==> src/rtl/serial_mul_pkg.sv <==
// serial_mul_pkg: shared FSM encoding and parameter helpers for the serial multiplier.
package serial_mul_pkg;
   typedef enum logic [1:0] {IDLE, RUN, DONE} state_t;
   function automatic int steps_f(input int op_y_width, input int bits_per_cycle);
      return op_y_width / bits_per_cycle;
   endfunction
   function automatic bit params_ok(input int op_x_width, input int op_y_width, input int bits_per_cycle);
      return op_x_width >= 2 && op_y_width >= 2 && bits_per_cycle >= 1 && op_y_width % bits_per_cycle == 0;
   endfunction
endpackage

==> src/rtl/serial_mul_if.sv <==
// serial_mul_if: operand/handshake/result bundle between the front end and the multiplier.
interface serial_mul_if #(
   parameter int OP_X_WIDTH = 16,
   parameter int OP_Y_WIDTH = 16
);
   localparam int RES_WIDTH = OP_X_WIDTH + OP_Y_WIDTH;
   logic                  start;
   logic                  signed_mode;
   logic [OP_X_WIDTH-1:0] in_x;
   logic [OP_Y_WIDTH-1:0] in_y;
   logic                  ready;
   logic                  valid_out;
   logic [RES_WIDTH-1:0]  out_mul;
   modport master (output start, signed_mode, in_x, in_y, input ready, valid_out, out_mul);
   modport slave  (input start, signed_mode, in_x, in_y, output ready, valid_out, out_mul);
endinterface

==> src/rtl/serial_mul_pp.sv <==
// serial_mul_pp: signed partial product of an extended multiplicand and one multiplier digit.
module serial_mul_pp #(
   parameter int OP_X_WIDTH     = 16,
   parameter int BITS_PER_CYCLE = 1
) (
   input  logic signed [OP_X_WIDTH:0]                x_i,
   input  logic        [BITS_PER_CYCLE-1:0]          digit_i,
   input  logic                                      last_signed_i,
   output logic signed [OP_X_WIDTH+BITS_PER_CYCLE:0] pp_o
);
   localparam int PW = OP_X_WIDTH + BITS_PER_CYCLE + 1;
   logic signed [PW-1:0] x_w;
   logic signed [PW-1:0] d_w;
   // Only the top digit of a signed multiplier carries negative weight.
   always_comb begin
      x_w  = {{BITS_PER_CYCLE{x_i[OP_X_WIDTH]}}, x_i};
      d_w  = {{(PW-BITS_PER_CYCLE){last_signed_i & digit_i[BITS_PER_CYCLE-1]}}, digit_i};
      pp_o = x_w * d_w;
   end
endmodule

==> src/rtl/serial_multiplier_ext.sv <==
// serial_multiplier_ext: multi-cycle shift-and-add multiplier retiring BITS_PER_CYCLE
// multiplier bits per cycle, unsigned or two's-complement, behind a ready/start handshake.
module serial_multiplier_ext
   import serial_mul_pkg::*;
#(
   parameter int OP_X_WIDTH     = 16,
   parameter int OP_Y_WIDTH     = 16,
   parameter int BITS_PER_CYCLE = 1
) (
   input logic         clk,
   input logic         rst_n,
   serial_mul_if.slave bus
);
   localparam int RES_WIDTH = OP_X_WIDTH + OP_Y_WIDTH;
   localparam int STEPS     = steps_f(OP_Y_WIDTH, BITS_PER_CYCLE);
   localparam int CW        = $clog2(STEPS + 1);
   localparam int PW        = OP_X_WIDTH + BITS_PER_CYCLE + 1;
   localparam int TW        = RES_WIDTH + BITS_PER_CYCLE;

   if (!params_ok(OP_X_WIDTH, OP_Y_WIDTH, BITS_PER_CYCLE)) begin : g_bad_params
      $error("serial_multiplier_ext: illegal OP_X_WIDTH/OP_Y_WIDTH/BITS_PER_CYCLE");
   end

   state_t                  state_q;
   logic [OP_X_WIDTH-1:0]   x_q;
   logic [OP_Y_WIDTH-1:0]   y_q;
   logic                    signed_q;
   logic [CW-1:0]           cnt_q;
   logic [RES_WIDTH-1:0]    acc_q;
   logic [RES_WIDTH-1:0]    out_q;
   logic                    ready_q;
   logic                    valid_q;
   logic signed [PW-1:0]    pp;
   logic [TW-1:0]           sum_d;
   logic [RES_WIDTH-1:0]    acc_d;

   serial_mul_pp #(
      .OP_X_WIDTH    (OP_X_WIDTH),
      .BITS_PER_CYCLE(BITS_PER_CYCLE)
   ) u_pp (
      .x_i          ({signed_q & x_q[OP_X_WIDTH-1], x_q}),
      .digit_i      (y_q[BITS_PER_CYCLE-1:0]),
      .last_signed_i(signed_q && cnt_q == '0),
      .pp_o         (pp)
   );

   // Partial product enters at the top; the accumulator shifts right so each digit lands at its weight.
   always_comb begin
      sum_d = {{BITS_PER_CYCLE{signed_q & acc_q[RES_WIDTH-1]}}, acc_q} + ({{(TW-PW){pp[PW-1]}}, pp} << OP_Y_WIDTH);
      acc_d = sum_d[TW-1:BITS_PER_CYCLE];
   end

   always_ff @(posedge clk) begin
      if (!rst_n) begin
         state_q  <= IDLE;
         x_q      <= '0;
         y_q      <= '0;
         signed_q <= 1'b0;
         cnt_q    <= '0;
         acc_q    <= '0;
         out_q    <= '0;
         ready_q  <= 1'b1;
         valid_q  <= 1'b0;
      end else begin
         case (state_q)
            IDLE: begin
               valid_q <= 1'b0;
               if (bus.start) begin
                  x_q      <= bus.in_x;
                  y_q      <= bus.in_y;
                  signed_q <= bus.signed_mode;
                  acc_q    <= '0;
                  cnt_q    <= CW'(STEPS - 1);
                  ready_q  <= 1'b0;
                  state_q  <= RUN;
               end
            end
            RUN: begin
               acc_q <= acc_d;
               y_q   <= y_q >> BITS_PER_CYCLE;
               cnt_q <= cnt_q - 1'b1;
               if (cnt_q == '0) begin
                  out_q   <= acc_d;
                  valid_q <= 1'b1;
                  state_q <= DONE;
               end
            end
            DONE: begin
               valid_q <= 1'b0;
               ready_q <= 1'b1;
               state_q <= IDLE;
            end
            default: state_q <= IDLE;
         endcase
      end
   end

   assign bus.ready     = ready_q;
   assign bus.valid_out = valid_q;
   assign bus.out_mul   = out_q;
endmodule

==> src/flat_wrapper.sv <==
// flat-port wrapper written by rule: the top's interface ports become plain ports
module serial_multiplier_ext_flat import serial_mul_pkg::*;
#(
   parameter int OP_X_WIDTH     = 16,
   parameter int OP_Y_WIDTH     = 16,
   parameter int BITS_PER_CYCLE = 1
)
  (clk, rst_n, bus_start, bus_signed_mode, bus_in_x, bus_in_y, bus_ready, bus_valid_out, bus_out_mul);
  serial_mul_if #(.OP_X_WIDTH(OP_X_WIDTH), .OP_Y_WIDTH(OP_Y_WIDTH)) bus_i ();
  input logic clk;
  input logic rst_n;
  input wire logic [$bits(bus_i.start)-1:0] bus_start;
  input wire logic [$bits(bus_i.signed_mode)-1:0] bus_signed_mode;
  input wire logic [$bits(bus_i.in_x)-1:0] bus_in_x;
  input wire logic [$bits(bus_i.in_y)-1:0] bus_in_y;
  output wire logic [$bits(bus_i.ready)-1:0] bus_ready;
  output wire logic [$bits(bus_i.valid_out)-1:0] bus_valid_out;
  output wire logic [$bits(bus_i.out_mul)-1:0] bus_out_mul;
  assign bus_i.start = bus_start;
  assign bus_i.signed_mode = bus_signed_mode;
  assign bus_i.in_x = bus_in_x;
  assign bus_i.in_y = bus_in_y;
  assign bus_ready = bus_i.ready;
  assign bus_valid_out = bus_i.valid_out;
  assign bus_out_mul = bus_i.out_mul;
  serial_multiplier_ext #(.OP_X_WIDTH(OP_X_WIDTH), .OP_Y_WIDTH(OP_Y_WIDTH), .BITS_PER_CYCLE(BITS_PER_CYCLE)) u_core (.clk(clk), .rst_n(rst_n), .bus(bus_i));
endmodule
==> config.mk <==
export PLATFORM = ihp-sg13g2
export DESIGN_NAME = serial_multiplier_ext_flat
export DESIGN_NICKNAME = d
export VERILOG_FILES = /design/src/rtl/serial_mul_pkg.sv /design/src/rtl/serial_mul_if.sv /design/src/rtl/serial_mul_pp.sv /design/src/rtl/serial_multiplier_ext.sv /design/src/flat_wrapper.sv
export SDC_FILE = /design/constraint.sdc
export NUM_CORES = 1
export LEC_CHECK = 0
export ABC_AREA = 1
export ABC_CLOCK_PERIOD_IN_PS = 3100
export BUFFER_PORTS_ARGS = -buffer_cell sg13g2_buf_2
export CORE_ASPECT_RATIO = 0.75
export CORE_MARGIN = 20
export CORE_UTILIZATION = 56
export CTS_BUF_LIST = sg13g2_buf_16
export CTS_CLUSTER_DIAMETER = 40
export CTS_CLUSTER_SIZE = 4
export DETAILED_ROUTE_END_ITERATION = 10
export GPL_TIMING_DRIVEN = 0
export PLACE_DENSITY = 0.75
export SETUP_SLACK_MARGIN = 0.05
export SLEW_MARGIN = 20
export SYNTH_ARGS = -nofsm -noshare
export SYNTH_HDL_FRONTEND = slang
export SYNTH_SLANG_ARGS = --single-unit
==> constraint.sdc <==
create_clock -name clk -period 3.1 [get_ports clk]
set_input_delay 0 -clock clk [delete_from_list [all_inputs] [get_ports clk]]
set_output_delay 0 -clock clk [all_outputs]
set_load 0.05 [all_outputs]
# Word-level counts from Yosys, hierarchy flattened
# Index checks and enable logic that the tools add are counted.
op_classes:
  n_addsub: 2
  multipliers: 1
  eq_ne: 4
  mux: 13
  bitwise_logic: 3
  n_reduce_logical: 13
op_table:
  columns: ["operator", "n"]
  rows:
  - ["$pmux W32 S2", 1]
  - ["$add A33 B33 Y33", 1]
  - ["$mux W32", 1]
  - ["$pmux W16 S2", 1]
  - ["$mul A17 B2 Y17", 1]
  - ["$mux W16", 1]
  - ["$reduce_and A2 Y1", 6]
  - ["$pmux W5 S2", 1]
  - ["$reduce_bool A2 Y1", 3]
  - ["$logic_not A5 Y1", 1]
  - ["$mux W5", 1]
  - ["$sub A5 B1 Y5 const B", 1]
  - ["$mux W2", 2]
  - ["$pmux W1 S2", 2]
  - ["$pmux W2 S2", 1]
  - ["$and A1 B1 Y1", 3]
  - ["$eq A2 B1 Y1 const B", 1]
  - ["$eq A2 B2 Y1 const B", 1]
  - ["$logic_not A2 Y1", 1]
  - ["$mux W1", 2]
  - ["$ne A2 B1 Y1 const B", 1]
  - ["$ne A2 B2 Y1 const B", 1]
  - ["$reduce_or A2 Y1", 1]
  - ["$logic_and A1 B1 Y1", 1]
word_totals:
  reg_bits: 106
  out_inout_bits: 34
  wordCells: 45

# Longest topological paths before layout
# Gate-level depths: netlist of run 1.
logic_depth:
  depth_word: 6
  ltp_mapped: 32
  mapped_depth_nobuf: 31

# Cells and area by module
# From an unflattened synthesis of run 1, not the netlist that was laid out.
unflattened:
  cells_unflattened: 764
  hier_area_um2: 10784.0
modules_own_cells:
  columns: ["mod", "instances", "cells_per_inst", "area_each_um2", "seq_area_each_um2"]
  rows:
  - ["serial_multiplier_ext", 1, 596, 9300.0, 5143.8]
  - ["serial_mul_pp", 1, 168, 1484.0, 0.0]

# Least setup slack after synthesis of run 1
# Ideal clock, no wire load.
synth_path:
  path_kind: "register -> register"
  startpoint: "reg u_core.cnt_q[0]"
  endpoint: "reg u_core.acc_q[31]"
  setup_time_ns: 0.126
  arrival_time_ns: 2.416
  setup_slack_ns: 0.558
  path_stages_with_launch: 30
  path_buffers: 1
  synth_period_minus_slack_ns: 2.542
  cell_sequence: "dfrbpq_1 -> nor2_2 -> nand3_1 -> nor3_2 -> buf_8 -> nand2_1 -> nand2_2 -> nand3_1 -> o21ai_1 -> nand2_2 -> nand2_2 -> nand2_2 -> nand2_2 -> nand2_2 -> nand2_2 -> nand3_1 -> nand2_2 -> nand3_1 -> nand2_2 -> nand3_1 -> nand2_1 -> nand3_1 -> nand2_2 -> xnor2_1 -> nand3_1 -> nand2_1 -> nand2_1 -> nand2_1 -> nand3_1 -> a21oi_1"
synth_between:
  elab_chain_len: 6
synth_lines:
  columns: ["element", "line", "source"]
  rows:
  - ["start: declaration", "serial_multiplier_ext.sv:28", "logic [CW-1:0] cnt_q;"]
  - ["start signal: assignment", "serial_multiplier_ext.sv:73", "cnt_q <= CW'(STEPS - 1);"]
  - ["start signal: assignment", "serial_multiplier_ext.sv:81", "cnt_q <= cnt_q - 1'b1;"]
  - ["$logic_not A5 Y1", "serial_multiplier_ext.sv:43", ".last_signed_i(signed_q && cnt_q == '0),"]
  - ["$logic_and A1 B1 Y1", "serial_multiplier_ext.sv:43", null]
  - ["$and A1 B1 Y1", "serial_mul_pp.sv:17", "d_w = {{(PW-BITS_PER_CYCLE){last_signed_i & digit_i[BITS_PER_CYCLE-1]}}, digit_i};"]
  - ["$mul A17 B2 Y17", "serial_mul_pp.sv:18", "pp_o = x_w * d_w;"]
  - ["$add A33 B33 Y33", "serial_multiplier_ext.sv:49", "sum_d = {{BITS_PER_CYCLE{signed_q & acc_q[RES_WIDTH-1]}}, acc_q} + ({{(TW-PW){pp[PW-1]}}, pp} << OP_Y_WIDTH);"]
  - ["$pmux W32 S2", "serial_multiplier_ext.sv:65", "case (state_q)"]
  - ["end signal: assignment", "serial_multiplier_ext.sv:60", "acc_q <= '0;"]
  - ["end signal: assignment", "serial_multiplier_ext.sv:72", "acc_q <= '0;"]
  - ["end signal: assignment", "serial_multiplier_ext.sv:79", "acc_q <= acc_d;"]
  - ["end: declaration", "serial_multiplier_ext.sv:29", "logic [RES_WIDTH-1:0] acc_q;"]
# Every way passes these cells.
# A chain may end at the register's enable or synchronous reset.

# Final worst setup path of run 1
layout_path:
  startpoint: "reg u_core.cnt_q[1]"
  endpoint: "reg u_core.acc_q[31]"
# Same word-level chain as after synthesis.

==> run_results.csv, run 1 <==
group,metric,value,unit
power_and_ir_drop,switching_share,18.9,%
global_routing,grt_overflow,0,
die,start_util,57.7,%
placed_design,port-buffer-count,68,
power_and_ir_drop,power_density,250,nW/um^2
global_routing,grt_pass1_wl,37.4,mm
power_and_ir_drop,p_switching,0.000663,W
placed_design,routabilityCongestion,0.487,
finish,drive_gt1_share,12.5,%
logic_synthesis,syn_avg_cell_area,13.8,um^2
finish,nets,1105,
power_and_ir_drop,power_frac_seq,55.8,%
worst_setup_path,cpLargestDelayFamily,"simple AND/OR/NAND/NOR gates",
global_routing,globalRoutemetal2Util,24.6,%
timing,slew_viol_final,0,
worst_setup_path,rrSetupSlack,0.13,ns
worst_setup_path,crit_top_cell,"nand2_2",
worst_setup_path,critPathCaptureType,"flip-flop",
clocking,numCtsBuffers,17,
die,row_count,31,
power_and_ir_drop,power.internal,0.00285,W
worst_setup_path,critPathKind,"flip-flop to flip-flop",
worst_setup_path,crit_path_top_delay_cell,"dfrbpq_2",
logic_synthesis,syn_area,10800,um^2
logic_synthesis,syn_inst,784,
drt,first_pass_iters,4,
global_routing,grt_use_metal4,0,%
finish,fill_cells,891,
global_routing,antenna_found_initial,0,
drt,drc,0,
global_routing,grt.busiest_layer,"Metal2",
clocking,path_clk_slew,0.03,ns
die,fp.dieW,200,um
timing,relSlewSlack,88.6,%
clocking,htree_levels,4,
drt,wl,23.4,mm
die,dieArea,32100,um^2
drt,route.vias.total,5911,
die,tapCellCount,0,
power_and_ir_drop,comb_power_share,10.1,%
outcome,failed_checks,"fanout limit",
drt,routedWlPerCell,21.8,um
worst_hold_path,whs_path_depth,3,
timing,worstMarginPinSlew,0.285,ns
worst_setup_path,reg2reg_depth,32,
worst_setup_path,crit_fanout,8,
drt,viasPerCell,5.50,
clocking,clock_latency,0.22,ns
worst_setup_path,worstSetupStartpointType,"flip-flop",
worst_setup_path,critPathArrivalTime,3.06,ns
drt,postRouteAntennaNets,0,
logic_synthesis,yosysWarnings,1,
power_and_ir_drop,ir_drop,0.00304,V
finish,final_common_cell,"nand2_1",
timing,drv_fanout,1,
worst_hold_path,hold_end,"u_core.x_q[5]",
clocking,cts_sinks,105,
finish,stdcell_count,1074,
finish,final_cell_mix,"nand2_1, tiehi, dfrbpq_1, buf_1, inv_1",
timing,fmax,337,MHz
drt,dr_wl_metal4,901,um
global_routing,grt_use_total,9.90,%
timing,fin_crit,2.97,ns
finish,area_growth,30.0,%
global_routing,grt_max_degree,17,
timing,hold-worst-slack,0.0130,ns
drt,drt_iter0_drc,330,
worst_hold_path,worst_hold_startpoint,"bus_in_x[5]",
flow_run,maxCapViolCount,0,
worst_hold_path,holdCritPathClass,"input pin to flip-flop",
timing,finalCritPeriodShare,95.8,%
placed_design,hpwlAfterDp,18.0,mm
drt,wl_metal3,10.3,mm
power_and_ir_drop,p_leak,372,nW
clocking,cts_max_path_buffers,2,
worst_setup_path,worstPathRequired,3.20,ns
worst_setup_path,rr_startpoint,"u_core.cnt_q[1]",
finish,antennaDiodeCount,0,
worst_setup_path,crit_buf_inv,5,
power_and_ir_drop,clkPwrFrac,34.1,%
clocking,cts_tree,"done",
logic_synthesis,yosysSeqAreaShare,47.6,%
timing,hold_viol_final,0,
worst_setup_path,cpPeakStageDelay,0.18,ns
global_routing,grt_pass1_vias,5867,
die,chipHeight,160,um
die,coreArea,18700,um^2
logic_synthesis,synth.ff_latch_count,105,
die,boundaryPins,70,
placed_design,dp_cells,995,
worst_setup_path,reg2reg_to,"u_core.acc_q[31]",
timing,finalSetupViolCount,0,
timing,skew,0.00904,ns
drt,wl_metal2,12.2,mm
timing,rsz0062_at_grt,"true",
clocking,root_buffer,"buf_16",
logic_synthesis,ys_types,25,
outcome,status,"complete, but fails checks",
global_routing,metal3_usage,15.9,%
cell usage after synthesis, drive strengths merged:
library cell | count | area share [%]
a21o | 7 | 0.82
a21oi | 89 | 7.5
a221oi | 2 | 0.27
a22oi | 17 | 1.7
and2 | 5 | 0.42
buf | 39 | 2.8
dfrbpq | 105 | 48
inv | 89 | 4.5
nand2 | 172 | 12
nand2b | 12 | 1.0
nand3 | 55 | 4.6
nand4 | 2 | 0.20
nor2 | 59 | 4.0
nor2b | 17 | 1.4
nor3 | 4 | 0.40
o21ai | 75 | 6.3
or2 | 2 | 0.17
tiehi | 1 | 0.067
xnor2 | 20 | 2.7
xor2 | 12 | 1.6
worst max path at each step:
stage	from	endpoint	slack, ns	cells past startpoint
after global placement	u_core.signed_q	u_core.acc_q[30]	0.21	29
final	u_core.cnt_q[1]	u_core.acc_q[31]	0.13	32
after floorplan	u_core.cnt_q[0]	u_core.acc_q[31]	0.56	29
after detailed placement	u_core.signed_q	u_core.acc_q[31]	-0.08	29
after CTS	u_core.cnt_q[0]	u_core.acc_q[31]	0.08	32
after global routing	u_core.cnt_q[1]	u_core.acc_q[31]	-0.10	29
logic make-up (layout without fill, tap and decap cells):
group                     Yosys count  after routing  synth area share (%)
AOI/OAI and AO/OA                 190            190                  16.6
xor gates and xnor gates           32             32                  4.30
buffers and inverters             128            314                  7.29
DFF                               105            105                  47.6
other                               1            105                0.0672
and+or+nand+nor                   328            328                  24.2
registers in the layout (all words and copies together), names as in the netlist:
signal                cells
u_core.bus.valid_out      1
u_core.cnt_q              5
u_core.state_q            2
u_core.signed_q           1
u_core.acc_q             31
u_core.bus.ready          1
u_core.y_q               16
u_core.bus.out_mul       32
u_core.x_q               16
through the flow:
| stage | util [%] | setup WS (ns) | setup TNS, ns | instance area, um^2 | total power, W |
|---|---|---|---|---|---|
| after floorplan | - | 0.558 | 0 | 11600 | 0.00217 |
| after global placement | 65.0 | 0.208 | 0 | 12200 | 0.00226 |
| after detailed placement | 66.5 | -0.0806 | -0.197 | 12500 | 0.00229 |
| after CTS | 73.4 | 0.0758 | 0 | 13800 | 0.00351 |
| after global routing | 75.0 | -0.100 | -0.317 | 14000 | 0.00361 |
| final | 75.0 | 0.132 | 0 | 14000 | 0.00351 |
cell type report:
cell class	instances	area, um^2	share of cell area [%]
flip-flops and latches	105	5150	36.7
clock buffers	17	771	5.49
repair buffers	162	1580	11.3
tie cells	105	762	5.43
inverters	89	486	3.46
multi-input cells	550	4960	35.3
plain buffers	39	303	2.16
clock inverters	7	38.1	0.271
worst register-to-register path: cells and delay by family (launching register included):
kind,cells,stage delay [ns]
AOI/OAI and AO/OA,2,0.23
buffers and inverters,5,0.49
and+or+nand+nor,24,1.82
DFF,1,0.18
xor gates and xnor gates,1,0.10
timing repair:
item	in CTS	in global routing
endpoints found under the setup margin	5	10
resized for setup	8	28
endpoints found under the hold margin	23	0
pin swaps	8	25
setup buffers	10	24
hold buffers	23	0
cloned	0	0
layer usage:
layer | vias to the layer above | part of all wire (%)
Metal5 | - | 0.064
Metal4 | 2 | 3.9
Metal3 | 179 | 44
Metal2 | 2631 | 52
Metal1 | 3099 | -
power by group through the flow:
stage / combinational, W / clock (W) / sequential (W)
after global routing: 0.000395 / 0.00126 / 0.00196
after global placement: 0.000291 / 0 / 0.00197
final: 0.000355 / 0.00120 / 0.00196
after CTS: 0.000342 / 0.00121 / 0.00195
after floorplan: 0.000178 / 0 / 0.00199
after detailed placement: 0.000318 / 0 / 0.00197
Power figures use the tool's default switching activity.
==> inputs of run 2 (changes only) <==
--- a/config.mk
+++ b/config.mk
@@ -10,13 +10,12 @@
 export BUFFER_PORTS_ARGS = -buffer_cell sg13g2_buf_2
 export CORE_ASPECT_RATIO = 0.75
 export CORE_MARGIN = 20
-export CORE_UTILIZATION = 56
-export CTS_BUF_LIST = sg13g2_buf_16
+export CORE_UTILIZATION = 30
 export CTS_CLUSTER_DIAMETER = 40
 export CTS_CLUSTER_SIZE = 4
 export DETAILED_ROUTE_END_ITERATION = 10
 export GPL_TIMING_DRIVEN = 0
-export PLACE_DENSITY = 0.75
+export PLACE_DENSITY = 0.44
 export SETUP_SLACK_MARGIN = 0.05
 export SLEW_MARGIN = 20
 export SYNTH_ARGS = -nofsm -noshare
==> run 2 against run 1 <==
The flow still finishes with violations (fanout limit). Worst setup slack improved by 0.031 ns. Sequential cell count is the same. Wire length grew 7.6%. Core utilization decreased by 34 points. Highest routed layer is now Metal4.
==> run_results.csv, run 2 (synthesized netlist as in run 1, its figures left out) <==
group,metric,value,unit
outcome,status,"complete, but fails checks",
outcome,failed_checks,"fanout limit",
clocking,cts_sinks,105,
finish,final_common_cell,"nand2_1",
timing,fin_ws,0.162,ns
timing,worstMarginPinSlew,0.283,ns
worst_setup_path,reg2reg_depth,30,
clocking,numCtsBuffers,17,
power_and_ir_drop,comb_power_share,10.4,%
global_routing,grt_max_degree,17,
global_routing,grt.busiest_layer,"Metal2",
global_routing,grt_pass1_vias,5820,
timing,rsz0062_at_grt,"true",
worst_setup_path,reg2reg_to,"u_core.bus.out_mul[31]",
worst_setup_path,cpLargestDelayFamily,"simple AND/OR/NAND/NOR gates",
die,chipHeight,204,um
placed_design,routabilityCongestion,0.484,
power_and_ir_drop,power_frac_seq,55.3,%
worst_setup_path,critPathKind,"flip-flop to flip-flop",
worst_setup_path,startpoint,"u_core.cnt_q[1]",
worst_setup_path,worstPathRequired,3.28,ns
die,row_count,42,
placed_design,place_ws,-0.280,ns
power_and_ir_drop,clkPwrFrac,34.3,%
die,boundaryPins,70,
clocking,clock_latency,0.30,ns
finish,drive_gt1_share,13.9,%
timing,relSlewSlack,88.7,%
worst_setup_path,crit_fanout,8,
drt,postRouteAntennaNets,0,
clocking,path_clk_slew,0.03,ns
worst_setup_path,worstSetupPathDepth,30,
clocking,cts_tree,"done",
global_routing,metal3_usage,12.1,%
placed_design,hpwlAfterDp,20.2,mm
placed_design,port-buffer-count,68,
worst_setup_path,crit_buf_inv,4,
worst_setup_path,crit_path_top_delay_cell,"dfrbpq_2",
power_and_ir_drop,switching_share,19.6,%
worst_setup_path,rr_startpoint,"u_core.cnt_q[1]",
die,tapCellCount,0,
timing,skew,0.00405,ns
die,coreArea,34700,um^2
worst_hold_path,holdCritPathClass,"input pin to flip-flop",
timing,fin_crit,2.94,ns
die,start_util,31.1,%
finish,largest_reg_flops,32,
global_routing,grt_pass1_wl,38.3,mm
clocking,htree_levels,4,
drt,first_pass_iters,4,
timing,finalSetupViolCount,0,
power_and_ir_drop,power.total,0.00353,W
global_routing,grt_use_metal4,0.0244,%
drt,routedWlPerCell,23.1,um
global_routing,grt_overflow,0,
power_and_ir_drop,ir_drop,0.00366,V
worst_setup_path,critPathArrivalTime,3.11,ns
drt,wl,25.1,mm
finish,final_util,41.1,%
global_routing,grt_use_total,6.45,%
power_and_ir_drop,power_density,247,nW/um^2
power_and_ir_drop,p_switching,0.000694,W
timing,finalCritPeriodShare,94.8,%
timing,hold_viol_final,0,
finish,nets,1118,
worst_setup_path,worstSetupStartpointType,"flip-flop",
global_routing,antenna_found_initial,0,
drt,drt_iter0_drc,191,
finish,final_cell_mix,"nand2_1, tiehi, buf_1, dfrbpq_1, inv_1",
worst_setup_path,critPathCaptureType,"flip-flop",
drt,drc,0,
placed_design,placedInstanceArea,12500,um^2
timing,drv_fanout,1,
timing,fmax,340,MHz
finish,area_growth,32.1,%
worst_setup_path,cpPeakStageDelay,0.19,ns
worst_setup_path,rrSetupSlack,0.16,ns
worst_setup_path,endpoint,"u_core.bus.out_mul[31]",
die,dieArea,53000,um^2
die,fp.dieW,259,um
power_and_ir_drop,p_leak,1330,nW
clocking,root_buffer,"buf_8",
global_routing,globalRoutemetal2Util,13.7,%
flow_run,maxCapViolCount,0,
finish,finalInstanceArea,14300,um^2
power_and_ir_drop,power.internal,0.00284,W
drt,viasPerCell,5.03,
finish,antennaDiodeCount,0,
worst_setup_path,crit_top_cell,"nand2_2",
drt,route.vias.total,5472,
clocking,cts_max_path_buffers,2,
timing,fin_tns_setup,0,ns
timing,slew_viol_final,0,
[run 2: cell types whose count changed in the layout (fill, tap and decap cells not counted), moves of 3 or more]
cell	before	now
a21oi_1	88	85
a21oi_2	1	4
buf_1	101	104
dlygate4sd3_1	23	34
nand2_1	140	130
nand2_2	32	42
[run 2: timing repair]
action                                 in CTS  in global routing
hold buffers                               34                  0
endpoints found under the hold margin      34                  0
resized for setup                          10                 44
pin swaps                                   6                 35
setup endpoints to repair                   9                 12
gates cloned                                0                  0
setup buffers                               9                 26
[run 2: worst min path at each step]
stage / from / end / slack (ns) / cells after the start
2_1_floorplan: bus_signed_mode / u_core.signed_q / 0.1 / 2
3_3_place_gp: bus_in_x[9] / u_core.x_q[9] / 0.17 / 3
3_5_place_dp: bus_in_x[9] / u_core.x_q[9] / 0.17 / 3
4_1_cts: bus_start / u_core.state_q[0] / 0.04 / 3
5_1_grt: bus_start / u_core.state_q[0] / 0.06 / 3
6_report: bus_start / u_core.state_q[0] / 0.05 / 3
[run 2: power groups by stage]
stage	Combinational, W	Clock (W)	Sequential, W
floorplan	0.000178	0	0.00199
global placement	0.000308	0	0.00197
detailed placement	0.000331	0	0.00197
CTS	0.000361	0.00125	0.00195
global route	0.000417	0.00129	0.00196
finish	0.000367	0.00121	0.00195
[run 2: final cells by class]
class / instances / area, um^2
inverter: 89 / 490
buffer: 39 / 310
timing repair buffer: 175 / 1770
tie: 105 / 762
multi-input combinational: 550 / 5020
clock buffer: 17 / 749
sequential: 105 / 5150
fill: 2308 / 20500
clock inverter: 7 / 38.1
[run 2: per-stage QoR]
stage	cells	hold slack, ns
after floorplan	888	0.0995
after global placement	956	0.170
after detailed placement	995	0.169
after CTS	1062	0.0354
after global routing	1087	0.0553
final	1087	0.0462
[run 2: tightest hold or removal path, stage by stage]
cell	delay [ns]
buf_2	0.06
nand2_1	0.14
a221oi_1	0.11
[run 2: per-layer routing]
metal / wire [um] / part of all wire (%)
Metal2: 12200 / 49
Metal3: 12600 / 50
Metal4: 304 / 1.2
Metal5: 0 / 0
==> inputs of run 3 (changes only) <==
--- a/config.mk
+++ b/config.mk
@@ -7,7 +7,9 @@
 export LEC_CHECK = 0
 export ABC_AREA = 1
 export ABC_CLOCK_PERIOD_IN_PS = 3100
-export BUFFER_PORTS_ARGS = -buffer_cell sg13g2_buf_2
+export BUFFER_PORTS_ARGS = -buffer_cell sg13g2_buf_4
+export CELL_PAD_IN_SITES_DETAIL_PLACEMENT = 1
+export CELL_PAD_IN_SITES_GLOBAL_PLACEMENT = 1
 export CORE_ASPECT_RATIO = 0.75
 export CORE_MARGIN = 20
 export CORE_UTILIZATION = 30
@@ -15,7 +17,7 @@
 export CTS_CLUSTER_SIZE = 4
 export DETAILED_ROUTE_END_ITERATION = 10
 export GPL_TIMING_DRIVEN = 0
-export PLACE_DENSITY = 0.44
+export PLACE_DENSITY = 0.54
 export SETUP_SLACK_MARGIN = 0.05
 export SLEW_MARGIN = 20
 export SYNTH_ARGS = -nofsm -noshare
==> run 3 against run 2 <==
The flow still finishes with violations (fanout limit). Clock skew up 0.0010 ns. Final area is 5.1% higher. Sequential power about the same. Wire length increased by 15%. Critical endpoint is now u_core.acc_q[23].
==> run_results.csv, run 3 (synthesized netlist as in run 1, its figures left out) <==
group,metric,value,unit
outcome,status,"complete, but fails checks",
outcome,failed_checks,"fanout limit",
timing,finalSetupViolCount,0,
worst_setup_path,critPathArrivalTime,3.27,ns
global_routing,grt_pass1_wl,44.3,mm
drt,postRouteAntennaNets,0,
power_and_ir_drop,power.total,0.00357,W
drt,routedWlPerCell,25.5,um
timing,fin_crit,3.09,ns
clocking,htree_levels,4,
die,start_util,31.1,%
worst_setup_path,crit_path_top_delay_cell,"dfrbpq_2",
timing,worstMarginPinSlew,0.337,ns
timing,finalCritPeriodShare,99.7,%
worst_setup_path,worstPathRequired,3.28,ns
drt,viasPerCell,5.23,
clocking,numCtsBuffers,17,
worst_hold_path,holdCritPathClass,"input pin to flip-flop",
die,dieArea,53000,um^2
placed_design,routabilityCongestion,0.492,
placed_design,place_ws,-0.371,ns
drt,route.vias.total,5918,
timing,fin_ws,0.00790,ns
die,chipHeight,204,um
clocking,cts_sinks,105,
timing,fmax,323,MHz
drt,wl_metal2,15.0,mm
drt,wl,28.8,mm
drt,dr_wl_metal4,345,um
finish,antennaDiodeCount,0,
global_routing,grt_overflow,0,
clocking,cts_max_path_buffers,2,
worst_setup_path,crit_top_cell,"buf_1",
die,fp.dieW,259,um
global_routing,grt_use_total,7.35,%
timing,slew_viol_final,0,
global_routing,grt_pass1_vias,6461,
power_and_ir_drop,ir_drop,0.00455,V
finish,nets,1162,
global_routing,antenna_found_initial,0,
placed_design,port-buffer-count,68,
clocking,root_buffer,"buf_8",
finish,largest_reg_flops,32,
finish,final_common_cell,"buf_1",
drt,first_pass_iters,4,
die,tapCellCount,0,
clocking,path_clk_slew,0.03,ns
die,row_count,42,
worst_setup_path,critPathKind,"flip-flop to flip-flop",
worst_setup_path,critPathCaptureType,"flip-flop",
power_and_ir_drop,p_leak,1210,nW
flow_run,maxCapViolCount,0,
placed_design,hpwlAfterDp,22.1,mm
drt,drc,0,
global_routing,grt_max_degree,17,
worst_setup_path,crit_fanout,3,
finish,fill_cells,2543,
die,boundaryPins,70,
finish,final_cell_mix,"buf_1, nand2_1, tiehi, dfrbpq_1, inv_1",
timing,drv_fanout,1,
timing,hold_viol_final,0,
drt,wl_metal3,13.5,mm
die,coreArea,34700,um^2
drt,drt_iter0_drc,215,
worst_setup_path,cpPeakStageDelay,0.19,ns
finish,drive_gt1_share,14.7,%
clocking,cts_tree,"done",
finish,area_growth,38.9,%
timing,skew,0.00510,ns
worst_setup_path,worstSetupStartpointType,"flip-flop",
clocking,clock_latency,0.30,ns
timing,rsz0062_at_grt,"true",
power_and_ir_drop,power_density,238,nW/um^2
timing,relSlewSlack,86.5,%
-- run 3: cell types whose count changed in the layout (fill, tap and decap cells not counted), moves of 2 or more --
cell	previous run	this run
a21oi_1	85	83
a21oi_2	4	6
buf_1	104	143
buf_2	71	8
buf_4	2	70
nor2_1	56	53
nor2_2	3	6
nor2b_1	16	14
nor2b_2	1	3
-- run 3: path summary, 6_finish.rpt --
path	start	to	slack, ns	cells past startpoint
worst max-delay path	u_core.cnt_q[1]	u_core.acc_q[23]	0.008	35
worst min-delay path	bus_start	u_core.state_q[0]	0.08	3
worst max register to register	u_core.cnt_q[1]	u_core.acc_q[23]	0.008	35
worst min register to register	u_core.y_q[14]	u_core.y_q[13]	0.30	2
-- run 3: repair_timing --
action	in CTS	in global routing
hold buffers	34	0
setup buffers	52	49
hold endpoints to repair	35	0
pin swaps	10	41
setup endpoints to repair	10	16
gates resized for setup	22	47
-- run 3: critical path: cells and delay by family, from the launching register on --
| kind | cells | cell delay, ns |
|---|---|---|
| AO/OA/AOI/OAI | 1 | 0.07 |
| flip-flops | 1 | 0.19 |
| buffers and inverters | 17 | 1.24 |
| AND/OR/NAND/NOR | 13 | 0.91 |
| XOR/XNOR | 4 | 0.55 |
-- run 3: where the power goes --
group	switching, W	total, W	internal (W)
logic	0.000251	0.000404	0.000153
clock network	0.000431	0.00121	0.000780
registers	0.0000302	0.00195	0.00192
total	0.000712	0.00357	0.00286
-- run 3: final cells by class --
cell class	instances	area (um^2)	share of cell area, %
Buffer	39	305	2.03
Clock buffer	17	749	4.99
Clock inverter	7	38.1	0.254
Inverter	89	492	3.28
Multi-Input combinational cell	550	5050	33.6
Sequential cell	105	5150	34.3
Tie cell	105	762	5.08
Timing Repair Buffer	219	2470	16.4
-- run 3: routing by layer --
| layer | vias up | share of wire [%] | track usage, % |
|---|---|---|---|
| Metal3 | 52 | 47 | 12.9 |
| Metal2 | 2642 | 52 | 16.8 |
| Metal5 | - | 0 | 0 |
| Metal1 | 3224 | - | - |
| Metal4 | 0 | 1.2 | 0.0569 |
-- run 3: metrics by stage --
| stage | util (%) | area (um^2) | std cells | TNS [ns] | hold WS, ns |
|---|---|---|---|---|---|
| 6_report | 43.2 | 15000 | 1131 | 0 | 0.0791 |
| 5_1_grt | 43.2 | 15000 | 1131 | -1.95 | 0.0709 |
| 4_1_cts | 42.1 | 14600 | 1105 | 0 | 0.0504 |
| 3_5_place_dp | 36.9 | 12800 | 995 | -1.74 | 0.170 |
| 3_3_place_gp | 36.1 | 12500 | 956 | -0.0707 | 0.165 |
| 2_1_floorplan | - | 11600 | 888 | 0 | 0.0995 |
